**src/rtl/hazard_controller_if.sv**
```systemverilog
// Hazard controller bundle: ID/EX/MEM hazard inputs, stage controls out.
// master = pipeline side, slave = hazard_controller.
interface hazard_controller_if;
  logic [2:0] id_sr1;
  logic [2:0] id_sr2;
  logic       id_uses_sr1;
  logic       id_uses_sr2;
  logic       ex_mem_read;
  logic [2:0] ex_dest;
  logic       ex_reg_write;
  logic       imem_resp;
  logic       mem_access;
  logic       dmem_resp;
  logic       mem_br_taken;
  logic       stall_if;
  logic       stall_id;
  logic       stall_ex;
  logic       stall_mem;
  logic       bubble_ex;
  logic       bubble_id;
  logic       bubble_wb;
  logic       flush;
  logic       hang_err;

  modport master (
    output id_sr1, id_sr2, id_uses_sr1, id_uses_sr2,
    output ex_mem_read, ex_dest, ex_reg_write,
    output imem_resp, mem_access, dmem_resp, mem_br_taken,
    input  stall_if, stall_id, stall_ex, stall_mem,
    input  bubble_ex, bubble_id, bubble_wb, flush, hang_err
  );

  modport slave (
    input  id_sr1, id_sr2, id_uses_sr1, id_uses_sr2,
    input  ex_mem_read, ex_dest, ex_reg_write,
    input  imem_resp, mem_access, dmem_resp, mem_br_taken,
    output stall_if, stall_id, stall_ex, stall_mem,
    output bubble_ex, bubble_id, bubble_wb, flush, hang_err
  );
endinterface

```
**src/rtl/hazard_controller.sv**
```systemverilog
// LC-3b 5-stage hazard controller: stalls, bubbles, flush, miss watchdog.
// Define HAZARD_PERF_EN to build the performance counters.
module hazard_controller #(
  parameter int unsigned TIMEOUT_CYCLES = 1024,
  parameter int unsigned CNT_WIDTH      = 32
) (
  input  logic                 clk,
  input  logic                 reset_n,
  hazard_controller_if.slave   hz,
  output logic [CNT_WIDTH-1:0] perf_dstall,
  output logic [CNT_WIDTH-1:0] perf_istall,
  output logic [CNT_WIDTH-1:0] perf_loaduse,
  output logic [CNT_WIDTH-1:0] perf_flush
);

  typedef enum logic [1:0] {
    RUN   = 2'd0,
    DWAIT = 2'd1,
    IWAIT = 2'd2
  } state_t;

  localparam int unsigned WD_W =
    (TIMEOUT_CYCLES > 2) ? $clog2(TIMEOUT_CYCLES) : 1;
  localparam logic [WD_W-1:0] WD_MAX =
    WD_W'(TIMEOUT_CYCLES - 1);

  state_t          fsm;
  logic            squash_pend;
  logic [WD_W-1:0] wd_cnt;
  logic            hang_err;

  logic dstall;
  logic istall;
  logic luse;
  logic src1_hit;
  logic src2_hit;

  logic sel_d;
  logic sel_br;
  logic sel_lu;
  logic sel_sq;
  logic sel_i;

  logic stall_if;
  logic stall_id;
  logic stall_ex;
  logic stall_mem;
  logic bubble_ex;
  logic bubble_id;
  logic bubble_wb;
  logic flush;

  assign dstall   = hz.mem_access & ~hz.dmem_resp;
  assign istall   = ~hz.imem_resp;
  assign src1_hit = hz.id_uses_sr1 & (hz.id_sr1 == hz.ex_dest);
  assign src2_hit = hz.id_uses_sr2 & (hz.id_sr2 == hz.ex_dest);
  assign luse     = hz.ex_mem_read & hz.ex_reg_write
                  & (src1_hit | src2_hit);

  // One-hot action select; a held redirect waits out a D-miss,
  // a load-use bubble outranks both squash and plain I-miss.
  assign sel_d  = dstall;
  assign sel_br = hz.mem_br_taken & ~dstall;
  assign sel_lu = luse & ~dstall & ~hz.mem_br_taken;
  assign sel_sq = squash_pend & ~dstall
                & ~hz.mem_br_taken & ~luse;
  assign sel_i  = istall & ~dstall & ~hz.mem_br_taken
                & ~luse & ~squash_pend;

  // Mealy stage controls, forced low while reset is asserted.
  always_comb begin
    stall_if  = 1'b0;
    stall_id  = 1'b0;
    stall_ex  = 1'b0;
    stall_mem = 1'b0;
    bubble_ex = 1'b0;
    bubble_id = 1'b0;
    bubble_wb = 1'b0;
    flush     = 1'b0;
    if (reset_n) begin
      unique case (1'b1)
        sel_d: begin
          stall_if  = 1'b1;
          stall_id  = 1'b1;
          stall_ex  = 1'b1;
          stall_mem = 1'b1;
          bubble_wb = 1'b1;
        end
        sel_br: begin
          flush = 1'b1;
        end
        sel_lu: begin
          stall_if  = 1'b1;
          stall_id  = 1'b1;
          bubble_ex = 1'b1;
        end
        sel_sq: begin
          stall_if  = ~hz.imem_resp;
          bubble_id = 1'b1;
        end
        sel_i: begin
          stall_if  = 1'b1;
          bubble_id = 1'b1;
        end
        default: begin
        end
      endcase
    end
  end

  assign hz.stall_if  = stall_if;
  assign hz.stall_id  = stall_id;
  assign hz.stall_ex  = stall_ex;
  assign hz.stall_mem = stall_mem;
  assign hz.bubble_ex = bubble_ex;
  assign hz.bubble_id = bubble_id;
  assign hz.bubble_wb = bubble_wb;
  assign hz.flush     = flush;
  assign hz.hang_err  = hang_err;

  // Miss state, pending fetch squash and the sticky watchdog.
  always_ff @(posedge clk or negedge reset_n) begin
    if (!reset_n) begin
      fsm         <= RUN;
      squash_pend <= 1'b0;
      wd_cnt      <= '0;
      hang_err    <= 1'b0;
    end else begin
      if (dstall) begin
        fsm <= DWAIT;
      end else if (istall) begin
        fsm <= IWAIT;
      end else begin
        fsm <= RUN;
      end

      if (sel_br) begin
        if (istall) begin
          squash_pend <= 1'b1;
        end
      end else if (sel_sq && hz.imem_resp) begin
        squash_pend <= 1'b0;
      end

      if (fsm == RUN) begin
        wd_cnt <= '0;
      end else begin
        if (wd_cnt != WD_MAX) begin
          wd_cnt <= wd_cnt + WD_W'(1);
        end
        if (wd_cnt == WD_MAX) begin
          hang_err <= 1'b1;
        end
      end
    end
  end

`ifdef HAZARD_PERF_EN
  logic [CNT_WIDTH-1:0] cnt_dstall;
  logic [CNT_WIDTH-1:0] cnt_istall;
  logic [CNT_WIDTH-1:0] cnt_loaduse;
  logic [CNT_WIDTH-1:0] cnt_flush;

  // Free-running event counters, wrapping at 2^CNT_WIDTH.
  always_ff @(posedge clk or negedge reset_n) begin
    if (!reset_n) begin
      cnt_dstall  <= '0;
      cnt_istall  <= '0;
      cnt_loaduse <= '0;
      cnt_flush   <= '0;
    end else begin
      if (dstall) begin
        cnt_dstall <= cnt_dstall + CNT_WIDTH'(1);
      end
      if (istall && !dstall) begin
        cnt_istall <= cnt_istall + CNT_WIDTH'(1);
      end
      if (sel_lu) begin
        cnt_loaduse <= cnt_loaduse + CNT_WIDTH'(1);
      end
      if (sel_br) begin
        cnt_flush <= cnt_flush + CNT_WIDTH'(1);
      end
    end
  end

  assign perf_dstall  = cnt_dstall;
  assign perf_istall  = cnt_istall;
  assign perf_loaduse = cnt_loaduse;
  assign perf_flush   = cnt_flush;
`else
  assign perf_dstall  = '0;
  assign perf_istall  = '0;
  assign perf_loaduse = '0;
  assign perf_flush   = '0;
`endif

endmodule
```
**src/flat_wrapper.sv**
```systemverilog
// flat-port wrapper written by rule: the top's interface ports become plain ports
module hazard_controller_flat 
#(
  parameter int unsigned TIMEOUT_CYCLES = 1024,
  parameter int unsigned CNT_WIDTH      = 32
)
  (clk, reset_n, perf_dstall, perf_istall, perf_loaduse, perf_flush, hz_id_sr1, hz_id_sr2, hz_id_uses_sr1, hz_id_uses_sr2, hz_ex_mem_read, hz_ex_dest, hz_ex_reg_write, hz_imem_resp, hz_mem_access, hz_dmem_resp, hz_mem_br_taken, hz_stall_if, hz_stall_id, hz_stall_ex, hz_stall_mem, hz_bubble_ex, hz_bubble_id, hz_bubble_wb, hz_flush, hz_hang_err);
  hazard_controller_if hz_i ();
  input  logic clk;
  input  logic reset_n;
  output logic [CNT_WIDTH-1:0] perf_dstall;
  output logic [CNT_WIDTH-1:0] perf_istall;
  output logic [CNT_WIDTH-1:0] perf_loaduse;
  output logic [CNT_WIDTH-1:0] perf_flush;
  input wire logic [$bits(hz_i.id_sr1)-1:0] hz_id_sr1;
  input wire logic [$bits(hz_i.id_sr2)-1:0] hz_id_sr2;
  input wire logic [$bits(hz_i.id_uses_sr1)-1:0] hz_id_uses_sr1;
  input wire logic [$bits(hz_i.id_uses_sr2)-1:0] hz_id_uses_sr2;
  input wire logic [$bits(hz_i.ex_mem_read)-1:0] hz_ex_mem_read;
  input wire logic [$bits(hz_i.ex_dest)-1:0] hz_ex_dest;
  input wire logic [$bits(hz_i.ex_reg_write)-1:0] hz_ex_reg_write;
  input wire logic [$bits(hz_i.imem_resp)-1:0] hz_imem_resp;
  input wire logic [$bits(hz_i.mem_access)-1:0] hz_mem_access;
  input wire logic [$bits(hz_i.dmem_resp)-1:0] hz_dmem_resp;
  input wire logic [$bits(hz_i.mem_br_taken)-1:0] hz_mem_br_taken;
  output wire logic [$bits(hz_i.stall_if)-1:0] hz_stall_if;
  output wire logic [$bits(hz_i.stall_id)-1:0] hz_stall_id;
  output wire logic [$bits(hz_i.stall_ex)-1:0] hz_stall_ex;
  output wire logic [$bits(hz_i.stall_mem)-1:0] hz_stall_mem;
  output wire logic [$bits(hz_i.bubble_ex)-1:0] hz_bubble_ex;
  output wire logic [$bits(hz_i.bubble_id)-1:0] hz_bubble_id;
  output wire logic [$bits(hz_i.bubble_wb)-1:0] hz_bubble_wb;
  output wire logic [$bits(hz_i.flush)-1:0] hz_flush;
  output wire logic [$bits(hz_i.hang_err)-1:0] hz_hang_err;
  assign hz_i.id_sr1 = hz_id_sr1;
  assign hz_i.id_sr2 = hz_id_sr2;
  assign hz_i.id_uses_sr1 = hz_id_uses_sr1;
  assign hz_i.id_uses_sr2 = hz_id_uses_sr2;
  assign hz_i.ex_mem_read = hz_ex_mem_read;
  assign hz_i.ex_dest = hz_ex_dest;
  assign hz_i.ex_reg_write = hz_ex_reg_write;
  assign hz_i.imem_resp = hz_imem_resp;
  assign hz_i.mem_access = hz_mem_access;
  assign hz_i.dmem_resp = hz_dmem_resp;
  assign hz_i.mem_br_taken = hz_mem_br_taken;
  assign hz_stall_if = hz_i.stall_if;
  assign hz_stall_id = hz_i.stall_id;
  assign hz_stall_ex = hz_i.stall_ex;
  assign hz_stall_mem = hz_i.stall_mem;
  assign hz_bubble_ex = hz_i.bubble_ex;
  assign hz_bubble_id = hz_i.bubble_id;
  assign hz_bubble_wb = hz_i.bubble_wb;
  assign hz_flush = hz_i.flush;
  assign hz_hang_err = hz_i.hang_err;
  hazard_controller #(.TIMEOUT_CYCLES(TIMEOUT_CYCLES), .CNT_WIDTH(CNT_WIDTH)) u_core (.clk(clk), .reset_n(reset_n), .hz(hz_i), .perf_dstall(perf_dstall), .perf_istall(perf_istall), .perf_loaduse(perf_loaduse), .perf_flush(perf_flush));
endmodule
```
**config.mk**
```make
export PLATFORM = ihp-sg13g2
export DESIGN_NAME = hazard_controller_flat
export DESIGN_NICKNAME = d
export VERILOG_FILES = /design/src/rtl/hazard_controller_if.sv /design/src/rtl/hazard_controller.sv /design/src/flat_wrapper.sv
export SDC_FILE = /design/constraint.sdc
export NUM_CORES = 1
export LEC_CHECK = 0
export BUFFER_PORTS_ARGS = -buffer_cell sg13g2_buf_2
export CAP_MARGIN = 15
export CELL_PAD_IN_SITES_DETAIL_PLACEMENT = 0
export CELL_PAD_IN_SITES_GLOBAL_PLACEMENT = 1
export CORE_MARGIN = 20
export CORE_UTILIZATION = 26
export DETAILED_ROUTE_END_ITERATION = 8
export PLACE_DENSITY_LB_ADDON = 0.25
export RECOVER_POWER = 50
export SLEW_MARGIN = 25
export SYNTH_ARGS = -nofsm -noshare
export SYNTH_HDL_FRONTEND = slang
export SYNTH_SLANG_ARGS = --single-unit
```
**constraint.sdc**
```tcl
create_clock -name clk -period 2.9 [get_ports clk]
set_input_delay 0.145 -clock clk [delete_from_list [all_inputs] [get_ports clk]]
set_output_delay 0.145 -clock clk [all_outputs]
set_load 0.005 [all_outputs]
```
## Word-level counts from Yosys, hierarchy flattened

Cells that the tools add are included.

| operators by class | value |
|---|---|
| multiplexer cells | 19 |
| reductions and logical operators | 9 |
| bitwise operators | 23 |
| add/subtract/negate cells | 1 |
| equal/unequal tests | 5 |

Operators by type and width:

| cell | number |
|---|---|
| $mux W10 | 2 |
| $and A1 B1 Y1 | 15 |
| $mux W1 | 14 |
| $add A10 B1 Y10 const B | 1 |
| $eq A10 B10 Y1 const B | 1 |
| $ne A10 B10 Y1 const B | 1 |
| $not A1 Y1 | 7 |
| $eq A3 B3 Y1 | 2 |
| $mux W2 | 2 |
| $reduce_and A2 Y1 | 2 |
| $reduce_bool A2 Y1 | 2 |
| $reduce_or A2 Y1 | 2 |
| $reduce_or A3 Y1 | 1 |
| $logic_not A2 Y1 | 1 |
| $ne A2 B2 Y1 const B | 1 |
| $pmux W1 S2 | 1 |
| $logic_and A1 B1 Y1 | 1 |
| $or A1 B1 Y1 | 1 |

| storage, ports and cells | value |
|---|---|
| register bits | 14 |

## Longest topological paths before layout

Gate-level depths: netlist of the first run.

| logic depth | value |
|---|---|
| word-level depth | 10 |
| mapped depth | 4 |

## Least setup slack after synthesis of the first run

No wires, ideal clock.

| timing | value |
|---|---|
| kind | register -> register |
| start | reg u_core.wd_cnt[0] |
| end | reg u_core.wd_cnt[8] |
| arrival time | 0.787 ns |
| path buffers | 0 |
| period minus slack after synthesis | 0.915 ns |
| stages on the path, launching flop included | 5 |
| slack | 1.985 ns |
| cells stage by stage | dfrbpq_1 -> nand4_1 -> nor3_2 -> and2_1 -> nor3_1 |

| between the ends | value |
|---|---|
| word-level cells in the longest chain between the ends | 3 |
| elaborated cells between the ends (all ways) | 5 |
| those cells by class | add/sub: 1; eq/ne: 1; mux: 2; reduce/logical: 1 |

Ends and longest elaborated chain:

| element | RTL line | source |
|---|---|---|
| start, declared | hazard_controller.sv:29 | `logic [WD_W-1:0] wd_cnt;` |
| start signal, assigned | hazard_controller.sv:149 | `wd_cnt <= wd_cnt + WD_W'(1);` |
| $add A10 B1 Y10 | hazard_controller.sv:149 |  |
| $mux W10 | hazard_controller.sv:148 | `if (wd_cnt != WD_MAX) begin` |
| $mux W10 | hazard_controller.sv:145 | `if (fsm == RUN) begin` |

Parallel ways exist; a longest one is shown, timed or not. The select of a mux whose other input is x is not followed.
A chain may end at the register's enable or synchronous reset.

## Final worst setup path of the first run

| timing | value |
|---|---|
| start | reg u_core.wd_cnt[0] |
| end | reg u_core.wd_cnt[1] |

The elaborated chain is that of the path after synthesis.

==> results of run 1 <==
==> placed cells by master (no fill, tap or decap), types with 4 or more instances in the layout <==
cell / synthesis / final
a21oi_1: 6 / 6
and2_1: 7 / 7
and4_1: 4 / 4
buf_1: 130 / 4
buf_2: 0 / 25
dfrbpq_1: 14 / 14
inv_1: 6 / 6
nand2_1: 5 / 5
nand3_1: 4 / 4
nor2_1: 10 / 10
nor2b_1: 4 / 4
nor3_1: 10 / 10
o21ai_1: 10 / 10
tielo: 1 / 128
xnor2_1: 6 / 6
==> final cells by class <==
| class | count | area share |
|---|---|---|
| sequential | 14 | 0.255 |
| timing repair buffer | 29 | 0.0952 |
| tie | 128 | 0.346 |
| clock buffer | 3 | 0.0162 |
| inverter | 6 | 0.0122 |
| multi-input combinational | 76 | 0.275 |
==> cells in the mapped netlist (2+ instances only) <==
cell type / instances / area [sq um]
inv_1: 6 / 32.7
nand3_1: 4 / 36.3
nand4_1: 3 / 32.7
a21oi_1: 6 / 54.4
buf_1: 130 / 943
o21ai_1: 10 / 90.7
nor3_1: 10 / 90.7
dfrbpq_1: 14 / 686
and4_1: 4 / 58.1
nand2b_1: 2 / 18.1
xnor2_1: 6 / 87.1
nor2_1: 10 / 72.6
and3_1: 2 / 25.4
nand2_1: 5 / 36.3
and2_1: 7 / 63.5
nor2b_1: 4 / 36.3
==> how the worst max path moves through the flow <==
stage / start / end / slack, ns
3_3_place_gp: u_core.wd_cnt[0] / u_core.wd_cnt[3] / 1.82
4_1_cts: u_core.wd_cnt[0] / u_core.wd_cnt[1] / 1.79
2_1_floorplan: u_core.wd_cnt[0] / u_core.wd_cnt[8] / 1.99
3_5_place_dp: u_core.wd_cnt[0] / u_core.wd_cnt[3] / 1.82
6_report: u_core.wd_cnt[0] / u_core.wd_cnt[1] / 1.81
5_1_grt: u_core.wd_cnt[0] / u_core.wd_cnt[1] / 1.69
==> per-stage QoR <==
stage / util / cells / hold WS [ns] / area, sq um / power [mW]
floorplan: - / 354 / 0.201 / 3330 / 0.346
global placement: 0.304 / 253 / 0.276 / 2650 / 0.335
detailed placement: 0.304 / 253 / 0.276 / 2650 / 0.334
CTS: 0.309 / 256 / 0.111 / 2690 / 0.410
global route: 0.309 / 256 / 0.107 / 2690 / 0.439
finish: 0.309 / 256 / 0.113 / 2690 / 0.418
==> worst reg2reg max path, stage delays in order (launching register included) <==
cell and delay, ns:
dfrbpq_1 0.24, nand4_1 0.30, nor3_2 0.25, nor2_1 0.08, nor3_1 0.10
==> metal layers <==
| metal | global-route usage | vias to the layer above |
|---|---|---|
| Metal5 | 0 | - |
| Metal4 | 0 | 0 |
| Metal3 | 0.0761 | 2 |
| Metal2 | 0.0974 | 391 |
| Metal1 | - | 540 |
==> cells by family (layout without fill, tap and decap cells) <==
family | Yosys count | after routing | synth area share
buffers and inverters | 136 | 38 | 0.405
AND/OR/NAND/NOR | 53 | 53 | 0.206
AO/OA/AOI/OAI | 17 | 17 | 0.0655
flip-flops | 14 | 14 | 0.285
XOR/XNOR | 6 | 6 | 0.0361
other | 1 | 128 | 0.00301
==> where the power goes <==
part | internal, mW | switching (mW)
Sequential | 0.270 | 0.00562
Clock | 0.0382 | 0.0401
Combinational | 0.0191 | 0.0449
==> state kept, by name (all words and copies together), names as in the netlist <==
| signal | cells |
|---|---|
| u_core.fsm | 2 |
| u_core.hz.hang_err | 1 |
| u_core.squash_pend | 1 |
| u_core.wd_cnt | 10 |
==> impl_metrics.toml, run 1 <==
[finish]
register_area_sq_um = 686
diodes = 0
drive_gt1_frac = 0.113
multi_input_area_sq_um = 740
n_fill_cell = 603
area_growth_pct = 11.5
nets = 277

[global_routing]
grt_max_degree = 9
track_usage = 0.0428
first_global_vias = 1082
grt_overflow_total = 0
grt_pass1_wl_mm = 8.29
antenna_found_initial = 0

[routing]
finalWirelength_mm = 6.25
via_per_inst = 3.64
vias = 933
wl_metal4_microns = 3
drt-pass1-iter-count = 2
drtIter0Drc = 19
top_layer_used = "Metal4"
detail-route-antenna-nets = 0
metal2Wirelength_mm = 3.30
route.detailed.drc = 0
routed-wl-metal3_mm = 2.96
wl_per_cell_microns = 24.4

[die]
die-area_sq_um = 18600
taps = 0
start_util = 0.277
die_w_microns = 136
core-area_sq_um = 8710
fp.dieH_microns = 136
rows = 24
ios = 156

[synth]
yosys_register_bits = 14
avgSynthCellArea_sq_um = 10.6
ys_seq_area_frac = 0.285
syn_inst = 227
synthFlopType = "dfrbpq_1"
synthesis.area_sq_um = 2410
yosys_warnings = 1
ys_types = 20

[critical_path]
path_depth = 4
r2r-start = "u_core.wd_cnt[0]"
crit_type = "reg -> reg"
worstPathArrival_ns = 1.14
path_cells = "nand4_1 -> nor3_2 -> nor2_1 -> nor3_1"
crit_slowest_cell = "nand4_1"
start_kind = "register"
worstRegToRegCells = 4
critPathTopFamily = "simple AND/OR/NAND/NOR gates"
r2r_setup_slack_ns = 1.81
crit_fanout = 6
reg2reg_to = "u_core.wd_cnt[1]"
max_stage_delay_ns = 0.30
required_ns = 2.94
endpoint_kind = "register"
crit_buf_inv = 0

[sta]
clock_skew_ns = 0.000514
tightest_slew_ns = 0.289
hold_viol_final = 0
rsz0062_at_grt = "false"
slew_viol_final = 0
worst_slack_ns = 1.81
setup_tns_ns = 0
period_minus_slack_ns = 1.09
slew_headroom = 0.885
drv_fanout = 0
setup_viol = 0
fin_crit_sh = 0.377
max_freq_mhz = 914

[pwr]
peakVddDrop_uv = 1110
p_per_area_nw_per_um2 = 156
p_leak_nw = 378

[clocking]
cts_post_setup_buffers_inserted = 0
ctsResizeCount = 0
cts_hold_buffers = 0
htree_levels = 1
clock_path_buffers = 2
clk_latency_ns = 0.17
clk_pin_slew_worst_paths_ns = 0.05
clock-sinks = 14
cts_tree = "built"
cts_buffers = 3
cts-root-buf = "buf_4"

[hold_path]
whs_path_depth = 2
holdCritPathClass = "in -> reg"
hp-start = "hz_imem_resp"
whs_endpoint = "u_core.fsm[1]"

[place]
finalWeightedCongestion = 0.624
io_buffers = 27
preCtsSetupSlack_ns = 1.82
hpwlAfterDp_mm = 5.73

[outcome]
status = "complete, no violations"

[run]
maxCapViolCount = 0
Note: power is estimated with default switching activity, not from simulation.
==> inputs of run 2 (changes only) <==
--- a/config.mk
+++ b/config.mk
@@ -10,7 +10,7 @@
 export CELL_PAD_IN_SITES_DETAIL_PLACEMENT = 0
 export CELL_PAD_IN_SITES_GLOBAL_PLACEMENT = 1
 export CORE_MARGIN = 20
-export CORE_UTILIZATION = 26
+export CORE_UTILIZATION = 22
 export DETAILED_ROUTE_END_ITERATION = 8
 export PLACE_DENSITY_LB_ADDON = 0.25
 export RECOVER_POWER = 50
==> constraint.sdc (replaced) <==
create_clock -name clk -period 0.98 [get_ports clk]
set_input_delay 0.049 -clock clk [delete_from_list [all_inputs] [get_ports clk]]
set_output_delay 0.049 -clock clk [all_outputs]
set_load 0.005 [all_outputs]
==> impl_metrics.toml, run 2 (synthesis results as in run 1) <==
[critical_path]
crit_buf_inv = 1
worstPathArrival_ns = 0.97
crit_type = "reg -> reg"
max_stage_delay_ns = 0.20
crit_slowest_cell = "dfrbpq_2"
crit_fanout = 6
path_cells = "nand4_1 -> buf_2 -> nor3_2 -> nand2b_1 -> a21oi_1"
start_kind = "register"
critPathTopFamily = "simple AND/OR/NAND/NOR gates"
endpoint_kind = "register"
required_ns = 1.03

[clocking]
clock-sinks = 14
clk_pin_slew_worst_paths_ns = 0.05
cts_buffers = 3
clk_latency_ns = 0.17
cts_hold_buffers = 0
cts-root-buf = "buf_4"
clock_path_buffers = 2
htree_levels = 1
cts_tree = "built"

[die]
ios = 156
die-area_sq_um = 20900
taps = 0
start_util = 0.235
fp.dieH_microns = 145
core-area_sq_um = 10200
die_w_microns = 145
rows = 26

[finish]
drive_gt1_frac = 0.131
layout_commonest_cell = "tielo"
top_register = "u_core.wd_cnt"
largestRegisters = "u_core.wd_cnt (10), u_core.fsm (2)"
register_area_sq_um = 693
final_cell_mix = "tielo (128), buf_2 (26), buf_1 (14)"
nets = 288
largest_reg_flops = 10
area_growth_pct = 15.5
diodes = 0
instances_no_fill = 267
multi_input_area_sq_um = 748
n_fill_cell = 735

[outcome]
status = "complete, no violations"

[routing]
via_per_inst = 3.66
route.detailed.drc = 0
finalWirelength_mm = 6.44
vias = 978
drtIter0Drc = 27
drt-pass1-iter-count = 4
detail-route-antenna-nets = 0
wl_per_cell_microns = 24.1

[sta]
fin_crit_sh = 0.937
period_minus_slack_ns = 0.918
worst_slack_ns = 0.0622
max_freq_mhz = 1090
setup_viol = 0
rsz0062_at_grt = "false"
slew_headroom = 0.895
clock_skew_ns = 0.00130
hold_ws_ns = 0.0197
slew_viol_final = 0
drv_fanout = 0
tightest_slew_ns = 0.263
hold_viol_final = 0

[pwr]
p_per_area_nw_per_um2 = 447
p_leak_nw = 465
peakVddDrop_uv = 3180

[global_routing]
antenna_found_initial = 0
grt_pass1_wl_mm = 8.99
grt_max_degree = 9
first_global_vias = 1112
grt_overflow_total = 0
track_usage = 0.0400

[place]
io_buffers = 27
placed_cells = 261
preCtsSetupSlack_ns = 0.00858
finalWeightedCongestion = 0.602
hpwlAfterDp_mm = 5.88

[hold_path]
holdCritPathClass = "in -> reg"

[run]
maxCapViolCount = 0
[run 2: per-stage QoR]
step	util	area, sq um	total power, mW	TNS (ns)
after floorplan	-	3330	1.02	0
after global placement	0.264	2710	0.995	0
after detailed placement	0.264	2710	0.992	0
after CTS	0.269	2750	1.22	-0.00917
after global routing	0.272	2780	1.31	0
final	0.272	2780	1.24	0
[run 2: cell type report]
class,instances,area share
tie,128,0.334
multi-input combinational,76,0.269
clock buffer,3,0.0156
sequential,14,0.249
timing repair buffer,40,0.121
inverter,6,0.0117
[run 2: repair_timing]
| action | CTS | global route |
|---|---|---|
| pin swaps | 0 | 2 |
| hold endpoints to repair | 0 | 0 |
| endpoints found under the setup margin | 1 | 9 |
| setup buffers | 0 | 3 |
| gates resized for setup | 0 | 5 |
[run 2: worst paths after layout]
kind                                    startpoint                 end  slack, ns  cells after the start
max in group asynchronous                  reset_n    u_core.wd_cnt[9]       0.55                      2
worst min-delay path                  hz_imem_resp       u_core.fsm[1]       0.02                      2
worst min register to register  u_core.hz.hang_err  u_core.hz.hang_err       0.29                      1
worst max register to register    u_core.wd_cnt[2]    u_core.wd_cnt[0]       0.06                      5
worst max-delay path              u_core.wd_cnt[2]    u_core.wd_cnt[0]       0.06                      5
min in group asynchronous                  reset_n    u_core.wd_cnt[4]       0.19                      1
[run 2: report_power, final]
| group | switching, mW | internal [mW] |
|---|---|---|
| registers | 0.0145 | 0.803 |
| clock network | 0.114 | 0.113 |
| logic | 0.138 | 0.0611 |
| total | 0.267 | 0.978 |
[run 2: layer usage]
layer	up-vias	track usage	part of all wire	wire length [microns]
Metal2	407	0.102	0.57	3680
Metal4	0	0	0.0065	42
Metal5	-	0	0	0
Metal3	8	0.0627	0.42	2710
Metal1	563	-	-	-
==> inputs of run 3 (changes only) <==
--- a/config.mk
+++ b/config.mk
@@ -12,7 +12,7 @@
 export CORE_MARGIN = 20
 export CORE_UTILIZATION = 22
 export DETAILED_ROUTE_END_ITERATION = 8
-export PLACE_DENSITY_LB_ADDON = 0.25
+export PLACE_DENSITY = 0.77
 export RECOVER_POWER = 50
 export SLEW_MARGIN = 25
 export SYNTH_ARGS = -nofsm -noshare
==> impl_metrics.toml, run 3 (synthesis results as in run 1) <==
[outcome]
status = "complete, no violations"

[critical_path]
start_kind = "register"
r2r-start = "u_core.wd_cnt[2]"
worstPathArrival_ns = 0.95
required_ns = 1.03
r2r_setup_slack_ns = 0.07
crit_type = "reg -> reg"
crit_fanout = 4
endpoint_kind = "register"
cp-startpoint = "u_core.wd_cnt[2]"

[sta]
slew_viol_final = 0
setup_viol = 0
fin_crit_sh = 0.925
drv_fanout = 0
rsz0062_at_grt = "true"
slew_headroom = 0.900
clock_skew_ns = 0.00154
max_freq_mhz = 1100
worst_slack_ns = 0.0732
period_minus_slack_ns = 0.907
hold_viol_final = 0
tightest_slew_ns = 0.251

[clocking]
clock-sinks = 14
cts_tree = "built"
cts-root-buf = "buf_4"
cts_buffers = 3
clock_path_buffers = 2
htree_levels = 1
clk_latency_ns = 0.17
clk_pin_slew_worst_paths_ns = 0.05

[die]
ios = 156
die_w_microns = 145
start_util = 0.235
die-area_sq_um = 20900
taps = 0
rows = 26
core-area_sq_um = 10200
fp.dieH_microns = 145

[finish]
largestRegisters = "u_core.wd_cnt (10), u_core.fsm (2)"
diodes = 0
instances_no_fill = 263
fin_area_sq_um = 2750
nets = 284
drive_gt1_frac = 0.125
n_fill_cell = 723
top_register = "u_core.wd_cnt"
final_cell_mix = "tielo (128), buf_2 (25), buf_1 (11)"
largest_reg_flops = 10
area_growth_pct = 13.9
fin_util = 0.268
layout_commonest_cell = "tielo"

[hold_path]
holdCritPathClass = "in -> reg"
hp-start = "hz_imem_resp"

[routing]
wl_per_cell_microns = 24.2
top_layer_used = "Metal4"
routed-wl-metal3_mm = 2.90
via_per_inst = 3.64
finalWirelength_mm = 6.36
metal2Wirelength_mm = 3.41
detail-route-antenna-nets = 0
vias = 958
drt-pass1-iter-count = 4
drtIter0Drc = 51
route.detailed.drc = 0
wl_metal4_microns = 49

[global_routing]
antenna_found_initial = 0
grt_max_degree = 9
grt_overflow_total = 0
grt_pass1_wl_mm = 8.89
track_usage = 0.0396
first_global_vias = 1083

[pwr]
netSwitchingFraction = 0.215
p_leak_nw = 471
peakVddDrop_uv = 3020
clkPwrFrac = 0.182
power.switching_mw = 0.267
p_per_area_nw_per_um2 = 453
p_int_mw = 0.976
pwr-share-comb = 0.163
power_frac_seq = 0.655
power_mw = 1.24

[place]
placed_cells = 258
preCtsSetupSlack_ns = 0.0617
io_buffers = 27
placed_cell_area_sq_um = 2690
hpwlAfterDp_mm = 5.85
finalWeightedCongestion = 0.622

[run]
maxCapViolCount = 0
-- run 3: what timing repair did --
item                                    in CTS  in global routing
endpoints found under the setup margin       0                  2
endpoints found under the hold margin        0                  0
hold buffers                                 0                  0
gates resized for setup                      0                  4
setup buffers                                0                  2
-- run 3: worst paths after layout --
kind,end,depth (start not counted)
max,u_core.wd_cnt[3],4
min,u_core.fsm[1],2
max reg2reg,u_core.wd_cnt[3],4
min reg2reg,u_core.hz.hang_err,1
max in group asynchronous,u_core.wd_cnt[4],3
min in group asynchronous,u_core.fsm[1],1
-- run 3: metal layers --
metal | track usage | vias to the layer above
Metal1 | - | 554
Metal2 | 0.0950 | 396
Metal3 | 0.0667 | 8
Metal4 | 0 | 0
Metal5 | 0 | -
-- run 3: power groups by stage --
stage	Combinational (mW)	Clock (mW)	Sequential, mW
floorplan	0.201	0	0.823
global placement	0.172	0	0.821
detailed placement	0.172	0	0.822
CTS	0.173	0.233	0.811
global route	0.239	0.256	0.816
finish	0.203	0.226	0.814
-- run 3: per-stage QoR --
stage	hold WS, ns	TNS (ns)
floorplan	0.105	0
global placement	0.198	0
detailed placement	0.200	0
CTS	0.0134	0
global route	0.0235	-0.00898
finish	0.0137	0
-- run 3: cell type report --
type	instances	area, sq um	area share
tie cells	128	929	0.338
multi-input cells	76	740	0.270
flip-flops and latches	14	693	0.252
repair buffers	36	307	0.112
clock buffers	3	43.5	0.0159
inverters	6	32.7	0.0119
-- run 3: worst max-delay path: stages (launching register included) --
cell and delay (ns):
dfrbpq_2 0.20, nand4_1 0.18, nor3_1 0.23, nor2_1 0.07
nor3_1 0.09
